`config.mk`:
```
export PLATFORM = asap7
export DESIGN_NAME = fifo_rd_ctrl
export DESIGN_NICKNAME = d
export VERILOG_FILES = /design/src/rtl/fifo_rd_ctrl.sv
export SDC_FILE = /design/constraint.sdc
export NUM_CORES = 1
export LEC_CHECK = 0
export ABC_CLOCK_PERIOD_IN_PS = 1704
export BUFFER_PORTS_ARGS = -buffer_cell BUFx3_ASAP7_75t_R
export CAP_MARGIN = 20
export CORE_UTILIZATION = 45
export CORNER = WC
export CTS_CLUSTER_SIZE = 12
export DETAILED_ROUTE_END_ITERATION = 16
export PLACE_DENSITY = 0.69
export RECOVER_POWER = 100
export SLEW_MARGIN = 10
export SYNTH_ARGS = -nofsm -noshare
export SYNTH_HDL_FRONTEND = slang
export SYNTH_SLANG_ARGS = --single-unit
```
`constraint.sdc`:
```
# times in ps, capacitances in fF
create_clock -name rd_clk -period 1704 [get_ports rd_clk]
set_input_delay 0 -clock rd_clk [delete_from_list [all_inputs] [get_ports rd_clk]]
set_output_delay 0 -clock rd_clk [all_outputs]
set_load 2 [all_outputs]
```
`src/rtl/fifo_rd_ctrl.sv`:
```
// Read-side controller of an asynchronous FIFO: write-pointer synchronizer,
// read pointer and empty/count flags, and a one-entry registered
// first-word-fall-through output stage with a valid/ready handshake.
module fifo_rd_ctrl #(
    parameter int unsigned DATA_SIZE = 4,
    parameter int unsigned ADDR_SIZE = 4
) (
    input  logic                 rd_clk,
    input  logic                 rd_rst_n,
    input  logic [ADDR_SIZE:0]   wr_ptr_gray,
    output logic [ADDR_SIZE-1:0] rd_addr,
    input  logic [DATA_SIZE-1:0] mem_rd_data,
    output logic [ADDR_SIZE:0]   rd_ptr_gray,
    output logic                 rd_empty,
    output logic [ADDR_SIZE:0]   rd_count,
    output logic [DATA_SIZE-1:0] rd_data,
    output logic                 rd_valid,
    input  logic                 rd_ready
);

    localparam int unsigned PW = ADDR_SIZE + 1;

    logic [PW-1:0] wq1;
    logic [PW-1:0] wq2;
    logic [PW-1:0] rbin;
    logic [PW-1:0] rgray;
    logic [PW-1:0] rbin_next;
    logic [PW-1:0] rgray_next;
    logic [PW-1:0] wbin;
    logic          fetch;

    assign rd_addr     = rbin[ADDR_SIZE-1:0];
    assign rd_ptr_gray = rgray;

    // Fetch decision, next read pointer and binary form of the synced write pointer
    always_comb begin
        fetch      = !rd_empty && (!rd_valid || rd_ready);
        rbin_next  = rbin + PW'(fetch);
        rgray_next = rbin_next ^ (rbin_next >> 1);
        wbin       = '0;
        for (int unsigned i = 0; i < PW; i++) begin
            wbin[i] = ^(wq2 >> i);
        end
    end

    // Two-flop synchronizer for the write-domain Gray pointer
    always_ff @(posedge rd_clk or negedge rd_rst_n) begin
        if (!rd_rst_n) begin
            wq1 <= '0;
            wq2 <= '0;
        end else begin
            wq1 <= wr_ptr_gray;
            wq2 <= wq1;
        end
    end

    // Read pointer, empty flag and occupancy count
    always_ff @(posedge rd_clk or negedge rd_rst_n) begin
        if (!rd_rst_n) begin
            rbin     <= '0;
            rgray    <= '0;
            rd_empty <= 1'b1;
            rd_count <= '0;
        end else begin
            rbin     <= rbin_next;
            rgray    <= rgray_next;
            rd_empty <= (rgray_next == wq2);
            rd_count <= wbin - rbin_next;
        end
    end

    // Output stage: load on fetch, drop valid on an accept with nothing to refill
    always_ff @(posedge rd_clk or negedge rd_rst_n) begin
        if (!rd_rst_n) begin
            rd_data  <= '0;
            rd_valid <= 1'b0;
        end else if (fetch) begin
            rd_data  <= mem_rd_data;
            rd_valid <= 1'b1;
        end else if (rd_valid && rd_ready) begin
            rd_valid <= 1'b0;
        end
    end

endmodule

```
# After elaboration in Yosys (flattened, before gate mapping)
# Index checks and enable logic that the tools add are counted.
op_classes:
  n_addsub: 2
  multipliers: 0
  div: 0
  n_lt_le_gt_ge: 0
  n_eq_ne: 1
  shift: 0
  muxes: 2
  bitwise_logic: 1
  reduce_logical: 11
ops:
  columns: ["operator", "count"]
  rows:
  - ["parity 5 bit", 5]
  - ["adder 5 x 1 -> 5 bit", 1]
  - ["== test 5 bit", 1]
  - ["subtractor 5 bit", 1]
  - ["XOR 5 x 4 -> 5 bit", 1]
  - ["logical AND 1 bit", 2]
  - ["logical NOT 1 bit", 2]
  - ["two-way mux 1 bit", 2]
  - ["nonzero test 2 bit", 1]
  - ["logical OR 1 bit", 1]
totals:
  register_bits: 31
  latchBits: 0
  ram_bits: 0
  romBits: 0
  output_inout_bits: 20
  wordCells: 25
  n_memories: 0

# Logic depth before layout (Yosys ltp)
# Gate-level depths: netlist of run 1.
logic_depth:
  depth_word: 6
  ltp_mapped: 10

# Least setup slack after synthesis of run 1
# OpenSTA, ideal clock, no wires.
synth_path:
  path_type: "reg2reg"
  start: "register wq2[3]"
  end: "register rd_count[4]"
  arrival_ps: 600.6
  required_time_ps: 1669.8
  slack_ps: 1069.1
  stages_incl_launch_ff: 11
  path_buffers: 0
  period_less_slack_ps: 634.9
  path_cell_list: "DFFASRHQNx1 -> XNOR2x2 -> XOR2x2 -> XNOR2x2 -> XNOR2x2 -> AND2x2 -> FAx1 -> OR3x1 -> OA211x2 -> OR3x1 -> XOR2x2"
synth_between:
  elab_chain_cells: 2
synth_lines:
  columns: ["element", "line_no", "source"]
  rows:
  - ["start: declaration", "24", "logic [PW-1:0] wq2;"]
  - ["start signal: assignment", "53", "wq2 <= wq1;"]
  - ["parity 5 bit", "42", "wbin[i] = ^(wq2 >> i);"]
  - ["subtractor 5 bit *", "68", "rd_count <= wbin - rbin_next;"]
  - ["end signal: assignment", "68", null]
  - ["end: declaration", "15", "output logic [ADDR_SIZE:0] rd_count,"]
# Every way passes the cells marked *; elsewhere a longest branch is shown, timed or not.
# A chain may end at the register's enable or synchronous reset.

# Worst setup path in the final report of run 1
layout_path:
  start: "register wq2[4]"
  end: "register rd_count[4]"
# The elaborated chain is that of the path after synthesis.

==> impl_metrics.toml, run 1 <==
[sta]
grt_setup_unrepaired = "false"
hold_viol_final = 0
finClkSkew_ps = 9.16
fin_crit_ps = 659
fin_crit_sh = 0.387
fmax_mhz = 1520
fin_tns_setup_ps = 0
slew_viol_final = 0
setup_viol = 0
worst_pin_slew_ps = 222
relSlewSlack = 0.306

[clocking]
tritoncts = "done"
cts_resized = 0
insertion_delay_ps = 75
clockRootBuffer = "BUFx2"
cts_sinks = 30
clockBufferDepth = 2
cts_buffers = 5
htree_num_levels = 2
clk_transition_reported_paths_ps = 46

[synthesis]
netlist_area_um2 = 20.4
ys.warnings.count = 1
synth.area.top_cells = "DFFASRHQNx1 (56%), XNOR2x2 (11%), INVx1 (6.6%)"
ys_seq_area_frac = 0.557
synth_top_area_share = 0.557
synth_cell_types = 24
synth_seq_cells = 30
synth_cells = 124
ys.flop_type = "DFFASRHQNx1"
async_flop_share = 1.00
syn_area_per_cell_um2 = 0.165
synth_top_area_cell = "DFFASRHQNx1"

[detailed_routing]
viasPerCell = 4.82
antenna_left = 0
initialDrtViolationCount = 20
first_pass_iters = 2
vias = 1310
routed_wl_um = 325
routedWlPerCell_um = 1.19
drc = 0

[global_route]
grt_pass1_vias = 1253
track_usage = 0.0562
grt_pass1_wl_um = 531
grt_max_degree = 31
grt_overflow = 0

[worst_hold_path]
hold_path.class = "input port to flop"
hp-start = "mem_rd_data[3]"
whs_endpoint = "rd_data[3]"
hold_depth = 4

[power]
switching_share = 0.357
irDropWorstVdd_uv = 582
power.total_uw = 82.0
p_int_uw = 52.5
clkPwrFrac = 0.120
powerDensity_nw_per_um2 = 2900
p_sw_uw = 29.3
seq_power_share = 0.339
power_leakage_uw = 0.238
combPwrFrac = 0.541

[setup_path]
rr_worst_depth = 10
rr_startpoint = "wq2[4]"
slowest_stage = "DFFASRHQNx1"
critPathCaptureType = "flop"
cpPeakStageDelay_ps = 103
required_ps = 1754
cpMostUsedCell = "XNOR2x2"
crit_buf_inv = 0
path_cells = "XNOR2x2 > XOR2x2 > XNOR2x2 > XNOR2x2 > AND2x2 > FAx1 > OR3x1 > OA211x2 > OR3x1 > XOR2x2"
regToRegSetupSlack_ps = 1045
crit-reg2reg-capture = "rd_count[4]"
crit_type = "flop to flop"
start_kind = "flop"
crit_arrival_ps = 709
crit_fanout = 4
cp-startpoint = "wq2[4]"
crit_family = "XOR/XNOR gates"

[die]
dieWidth_um = 8.73
ios = 32
die_area_um2 = 76.3
rows = 24
fp.dieH_um = 8.73
start_util = 0.470
core_um2 = 43.4

[run]
drv_cap = 0

[placement]
place.gp.congestion = 0.482
dpl.hpwl_um = 235
dp_cells = 227
io_buffers = 31

[final_layout]
mostFrequentLayoutCell = "BUFx2"
final_cell_mix = "BUFx2 (68), INVx1 (31), DFFASRHQNx1 (30), TIEHIx1 (30), XNOR2x2 (14)"
area_growth_pct = 38.6
final_nets = 237
stdcell_count = 272
antenna_cells = 0
drive_gt1_frac = 0.496

[status]
outcome = "finished, final reports clean"
## per-stage QoR
step | instance area [µm²] | util | hold WS (ps) | setup slack [ps]
6_report | 28.3 | 0.652 | 4.56 | 1045
2_1_floorplan | 21.7 | - | -42.8 | 1069
5_1_grt | 28.3 | 0.652 | 0.626 | 1030
3_3_place_gp | 25.3 | 0.583 | 4.60 | 1061
3_5_place_dp | 25.3 | 0.583 | 4.83 | 1051
4_1_cts | 28.7 | 0.661 | 0.825 | 1042
## final cells by class
| cell class | count | area, µm² |
|---|---|---|
| Clock buffer | 6 | 0.539 |
| Sequential cell | 30 | 11.4 |
| Fill cell | 235 | 15.1 |
| Multi-Input combinational cell | 57 | 7.14 |
| Timing Repair Buffer | 68 | 5.03 |
| Tap cell | 48 | 1.40 |
| Inverter | 31 | 1.36 |
| Clock inverter | 2 | 0.146 |
| Tie cell | 30 | 1.31 |
## power by group through the flow
stage | clock, µW | combinational (µW) | sequential [µW]
floorplan | 0 | 37.8 | 26.4
global placement | 0 | 44.5 | 28.2
detailed placement | 0 | 44.9 | 28.4
CTS | 10.1 | 46.7 | 27.9
global route | 10.5 | 46.3 | 28.2
finish | 9.86 | 44.3 | 27.8
## worst max path at each step
stage / end / slack [ps] / cells after the start
after detailed placement: rd_count[4] / 1051 / 10
after CTS: rd_count[4] / 1042 / 10
final: rd_count[4] / 1045 / 10
after global routing: rd_count[4] / 1030 / 10
after global placement: rd_count[4] / 1061 / 10
after floorplan: rd_count[4] / 1069 / 10
## worst min-delay path, delay by kind of cell
family / cells / cell delay, ps
AO/OA/AOI/OAI: 1 / 35
buffers and inverters: 3 / 74
## Yosys cell counts (2+ instances only)
library cell and number:
AND2x2 4, BUFx3 4, DFFASRHQNx1 30, FAx1 2, INVx1 31, NAND2x1 6, NOR2x1 2, OA211x2 2
OA21x2 5, OAI21x1 4, OR2x2 2, OR3x1 3, XNOR2x2 14, XOR2x2 5
## state kept, by name, indices dropped and copies added (netlist names)
name / cells
rbin: 5
rd_count: 5
rd_data: 4
rd_empty: 1
rd_ptr_gray: 4
rd_valid: 1
wq1: 5
wq2: 5
## metal layers
layer  GRT usage  routed length (µm)  vias up
M7             0                   0        -
M6             0                   0        0
M5        0.0253                  11        0
M4        0.0311                  26       19
M3         0.126                 181       49
M2        0.0911                 105      716
M1             -                   -      526
## repair_timing
| item | CTS | global route |
|---|---|---|
| hold buffers | 37 | 0 |
| hold endpoints to repair | 40 | 0 |
| setup buffers | 0 | 0 |
## kinds of logic after synthesis
| group | share of synthesized area |
|---|---|
| AOI/OAI and AO/OA | 0.0814 |
| adders and majority gates | 0.0200 |
| buffers and inverters | 0.0907 |
| and+or+nand+nor | 0.0993 |
| xor gates and xnor gates | 0.149 |
| DFF | 0.557 |
| other | 0.00214 |
No activity file was read; power rests on OpenSTA's default activity.
==> run 2, diff against run 1 <==
ABC_CLOCK_PERIOD_IN_PS = 610   (was 1704)
clock period = 610 ps   (was 1704 ps; I/O delays follow)
==> run 2 against run 1 <==
- total power increased to 2.9 times the previous value
- worst hold slack barely moved
- utilization increased by 2.0 points
- global-route usage rose by 0.61 points
- sequential power rose to 2.8 times the previous value
- first-iteration DRC count is 150% higher
- routed wire length grew 2.5%
- sequential share of layout area decreased by 1.2 points
- combinational power rose to 2.9 times the previous value
- fmax is 8.4% higher
- sequential cell count unchanged
- non-clock buffer count grew 9
==> impl_metrics.toml, run 2 (synthesis results as in run 1) <==
[status]
outcome = "finished, final reports clean"

[final_layout]
area_growth_pct = 42.9
mostFrequentLayoutCell = "BUFx2"
drive_gt1_frac = 0.515
antenna_cells = 0
nFillCells = 237
final_cell_mix = "BUFx2 (77), INVx1 (31), DFFASRHQNx1 (30), TIEHIx1 (30), XNOR2x2 (14)"
final_nets = 246

[power]
powerDensity_nw_per_um2 = 8120
irDropWorstVdd_uv = 1430
seq_power_share = 0.328
combPwrFrac = 0.538
p_int_uw = 154
power.total_uw = 237
clkPwrFrac = 0.134
p_sw_uw = 82.0
switching_share = 0.347
power_leakage_uw = 0.251

[sta]
fin_crit_sh = 0.997
grt_setup_unrepaired = "true"
fin_ws_ps = 1.75
hold_viol_final = 0
fin_crit_ps = 608
finClkSkew_ps = 6.79
fin_tns_setup_ps = 0
setup_viol = 0
slew_viol_final = 0
relSlewSlack = 0.393
fmax_mhz = 1640
worst_pin_slew_ps = 194

[detailed_routing]
first_pass_iters = 2
initialDrtViolationCount = 49
viasPerCell = 4.78
antenna_left = 0
routedWlPerCell_um = 1.19
drc = 0
routed_wl_um = 333
vias = 1343

[die]
start_util = 0.470
core_um2 = 43.4
fp.dieH_um = 8.73
die_area_um2 = 76.3
dieWidth_um = 8.73
rows = 24
ios = 32

[setup_path]
crit_arrival_ps = 652
critPathCaptureType = "flop"
required_ps = 654
crit_type = "flop to flop"
crit_fanout = 2
start_kind = "flop"

[global_route]
track_usage = 0.0623
use_m2 = 0.0999
top_usage_layer = "M3"
grt_overflow = 0
grt_pass1_wl_um = 599
grt_max_degree = 31
grtUsagem3 = 0.140
grt_pass1_vias = 1439
use_m4 = 0.0306

[placement]
place.gp.congestion = 0.486
pre_cts_ws_ps = 5.28
dpl.hpwl_um = 247
io_buffers = 31

[clocking]
insertion_delay_ps = 73
htree_num_levels = 2
clockRootBuffer = "BUFx2"
clk_transition_reported_paths_ps = 43
tritoncts = "done"
cts_sinks = 30
cts_buffers = 5
clockBufferDepth = 2

[run]
drv_cap = 0

[worst_hold_path]
hold_path.class = "input port to flop"
-- run 2: cell count changes in the layout (fill, tap and decap cells not counted), sizes merged --
cell  delta
BUF     +11
INV      -2
-- run 2: layer usage --
layer | wire length (µm) | share of wire
M2 | 101 | 0.30
M7 | 0 | 0
M4 | 23 | 0.069
M6 | 0 | 0
M3 | 186 | 0.56
M5 | 21 | 0.063
-- run 2: cell type report --
type | count | area [µm²] | area share
clock buffer | 8 | 0.816 | 0.0280
inverter | 31 | 1.36 | 0.0465
multi-input combinational | 57 | 7.20 | 0.247
sequential | 30 | 11.4 | 0.390
tap | 48 | 1.40 | 0.0480
tie | 30 | 1.31 | 0.0450
timing repair buffer | 77 | 5.70 | 0.196
-- run 2: power groups by stage --
| stage | registers [µW] | clock network (µW) | logic [µW] |
|---|---|---|---|
| 2_1_floorplan | 73.5 | 0 | 106 |
| 3_3_place_gp | 78.5 | 0 | 127 |
| 3_5_place_dp | 78.9 | 0 | 129 |
| 4_1_cts | 77.6 | 32.4 | 133 |
| 5_1_grt | 78.7 | 33.7 | 134 |
| 6_report | 77.7 | 31.8 | 127 |
-- run 2: path summary, 6_finish.rpt --
check	startpoint	cells past startpoint	end	slack [ps]
max	wq2[4]	10	rd_count[4]	2
min	mem_rd_data[0]	4	rd_data[0]	5
max reg2reg	wq2[4]	10	rd_count[4]	2
min reg2reg	wq1[0]	1	wq2[0]	67
max in group asynchronous	rd_rst_n	4	rd_empty	484
min in group asynchronous	rd_rst_n	4	wq1[1]	22
-- run 2: per-stage QoR --
| stage | utilization | cell area (µm²) | std cells | hold WS (ps) |
|---|---|---|---|---|
| floorplan | - | 21.7 | 153 | -42.8 |
| global placement | 0.596 | 25.9 | 234 | 4.60 |
| detailed placement | 0.596 | 25.9 | 234 | 4.70 |
| CTS | 0.675 | 29.3 | 278 | 1.32 |
| global route | 0.672 | 29.2 | 281 | 0.00606 |
| finish | 0.672 | 29.2 | 281 | 4.54 |
-- run 2: critical path, stage by stage, from the launching register on --
cell and delay [ps]:
DFFASRHQNx1 99, XNOR2x2 64, XOR2x2 54, XNOR2x2 56, XNOR2x2 47, AND2x4 30, FAx1 30, OR3x1 48
OA211x2 54, OR3x1 47, XOR2x2 49
-- run 2: what timing repair did --
item / CTS / global route
hold endpoints to repair: 41 / 0
setup buffers: 1 / 3
gates cloned: 0 / 0
pin swaps: 2 / 7
setup endpoints to repair: 1 / 1
resized for setup: 0 / 0
hold buffers: 35 / 0
==> run 3, diff against run 2 <==
BUFFER_PORTS_ARGS = unset   (was -buffer_cell BUFx3_ASAP7_75t_R)
DONT_BUFFER_PORTS = 1   (was unset)
PLACE_DENSITY = unset   (was 0.69)
==> run 3 against run 2 <==
- fmax increased by 0.42%
- clock skew decreased by 0.28 ps
- sequential cell count unchanged
- combinational power down 11%
- clock-buffer cell count is the same
- final cell count fell by 6.4%
- critical path type unchanged
- register-to-register slack improved by 3 ps
==> impl_metrics.toml, run 3 (synthesis results as in run 1) <==
[status]
outcome = "finished, final reports clean"

[die]
dieWidth_um = 8.73
rows = 24
ios = 32
fp.dieH_um = 8.73
start_util = 0.470
die_area_um2 = 76.3
core_um2 = 43.4

[setup_path]
required_ps = 655
cpPeakStageDelay_ps = 97
path_cells = "XNOR2x2 > XOR2x2 > XNOR2x2 > XNOR2x2 > AND2x4 > FAx1 > OR3x1 > OA211x2 > OR3x1 > XOR2x2"
crit_family = "XOR/XNOR gates"
crit_buf_inv = 0
rr_startpoint = "wq2[4]"
critPathCaptureType = "flop"
crit_fanout = 2
cp-startpoint = "wq2[4]"
crit_arrival_ps = 650
crit_type = "flop to flop"
slowest_stage = "DFFASRHQNx1"
start_kind = "flop"
cpMostUsedCell = "XNOR2x2"

[detailed_routing]
drc = 0
antenna_left = 0
routedWlPerCell_um = 1.25
wl_m3_um = 175
initialDrtViolationCount = 26
routed_wl_um = 328
wl_m2_um = 105
vias = 1278
viasPerCell = 4.86
m4_length_um = 31
first_pass_iters = 3

[worst_hold_path]
hp-start = "mem_rd_data[0]"
hold_path.class = "input port to flop"

[final_layout]
regArea_um2 = 11.4
final_nets = 228
drive_gt1_frac = 0.470
utilization = 0.640
stdcell_count = 263
nFillCells = 219
multi_input_area_um2 = 7.14
antenna_cells = 0
mostFrequentLayoutCell = "BUFx2"
final_cell_mix = "BUFx2 (64), INVx1 (31), DFFASRHQNx1 (30), TIEHIx1 (30), XNOR2x2 (14)"
area_growth_pct = 36.1

[clocking]
cts_resized = 0
clk_transition_reported_paths_ps = 43
htree_num_levels = 2
cts_sinks = 30
tritoncts = "done"
cts_buffers = 5
clockBufferDepth = 2
clockRootBuffer = "BUFx2"
insertion_delay_ps = 72

[global_route]
grt_max_degree = 30
grt_pass1_wl_um = 551
track_usage = 0.0574
grt_overflow = 0
grt_pass1_vias = 1348

[sta]
hold_viol_final = 0
grt_setup_unrepaired = "true"
fin_crit_ps = 606
worst_pin_slew_ps = 186
fin_crit_sh = 0.993
relSlewSlack = 0.419
setup_viol = 0
slew_viol_final = 0
finClkSkew_ps = 6.51
fmax_mhz = 1650

[placement]
place.gp.congestion = 0.490
io_buffers = 0
dpl.hpwl_um = 228
dp_cells = 204

[run]
drv_cap = 0

[power]
power.total_uw = 224
irDropWorstVdd_uv = 1630
power_leakage_uw = 0.230
powerDensity_nw_per_um2 = 8080
run 3: per-stage QoR:
step                      setup TNS [ps]  hold slack (ps)  worst slack [ps]  instance area (µm²)
after floorplan                    -19.4            -42.8             -19.4                 21.7
after global placement                 0            -38.4              13.6                 23.2
final                                  0             7.40              4.30                 27.8
after CTS                              0             4.28              2.17                 27.8
after detailed placement               0            -38.3              4.80                 23.2
after global routing               -7.11            0.929             -6.87                 27.8
run 3: power by group:
group | total (µW) | switching (µW) | internal (µW) | leakage, µW
clock | 33.8 | 14.4 | 19.4 | 0.0146
combinational | 113 | 52.7 | 60.2 | 0.139
sequential | 77.5 | 11.0 | 66.5 | 0.0756
run 3: layout make-up:
class | count | share of cell area
multi-input cells | 57 | 0.257
well taps | 48 | 0.0504
inverters | 31 | 0.0488
repair buffers | 59 | 0.155
flip-flops and latches | 30 | 0.409
tie cells | 30 | 0.0472
clock buffers | 8 | 0.0320
run 3: layer usage:
layer | share of wire | vias up | global-route usage
M7 | 0 | - | 0
M6 | 0 | 0 | 0
M5 | 0.046 | 0 | 0.0241
M4 | 0.095 | 16 | 0.0306
M3 | 0.53 | 65 | 0.129
M2 | 0.32 | 689 | 0.0961
M1 | - | 508 | -
run 3: path summary, 6_finish.rpt:
| kind | endpoint | slack [ps] | cells after the start |
|---|---|---|---|
| worst min register to register | wq2[1] | 66 | 1 |
| max in group asynchronous | rd_valid | 488 | 6 |
| min in group asynchronous | rd_empty | 17 | 6 |
| worst max-delay path | rd_count[4] | 4 | 10 |
| worst max register to register | rd_count[4] | 4 | 10 |
| worst min-delay path | rd_data[0] | 7 | 4 |
run 3: worst min-delay path, cell delays in order:
cell and delay (ps):
BUFx2 23, BUFx2 27, OA21x2 34, BUFx2 26
run 3: timing repair:
item | CTS | global route
setup buffers | 2 | 1
setup endpoints to repair | 1 | 1
hold endpoints to repair | 42 | 0
pin swaps | 2 | 8
hold buffers | 48 | 0
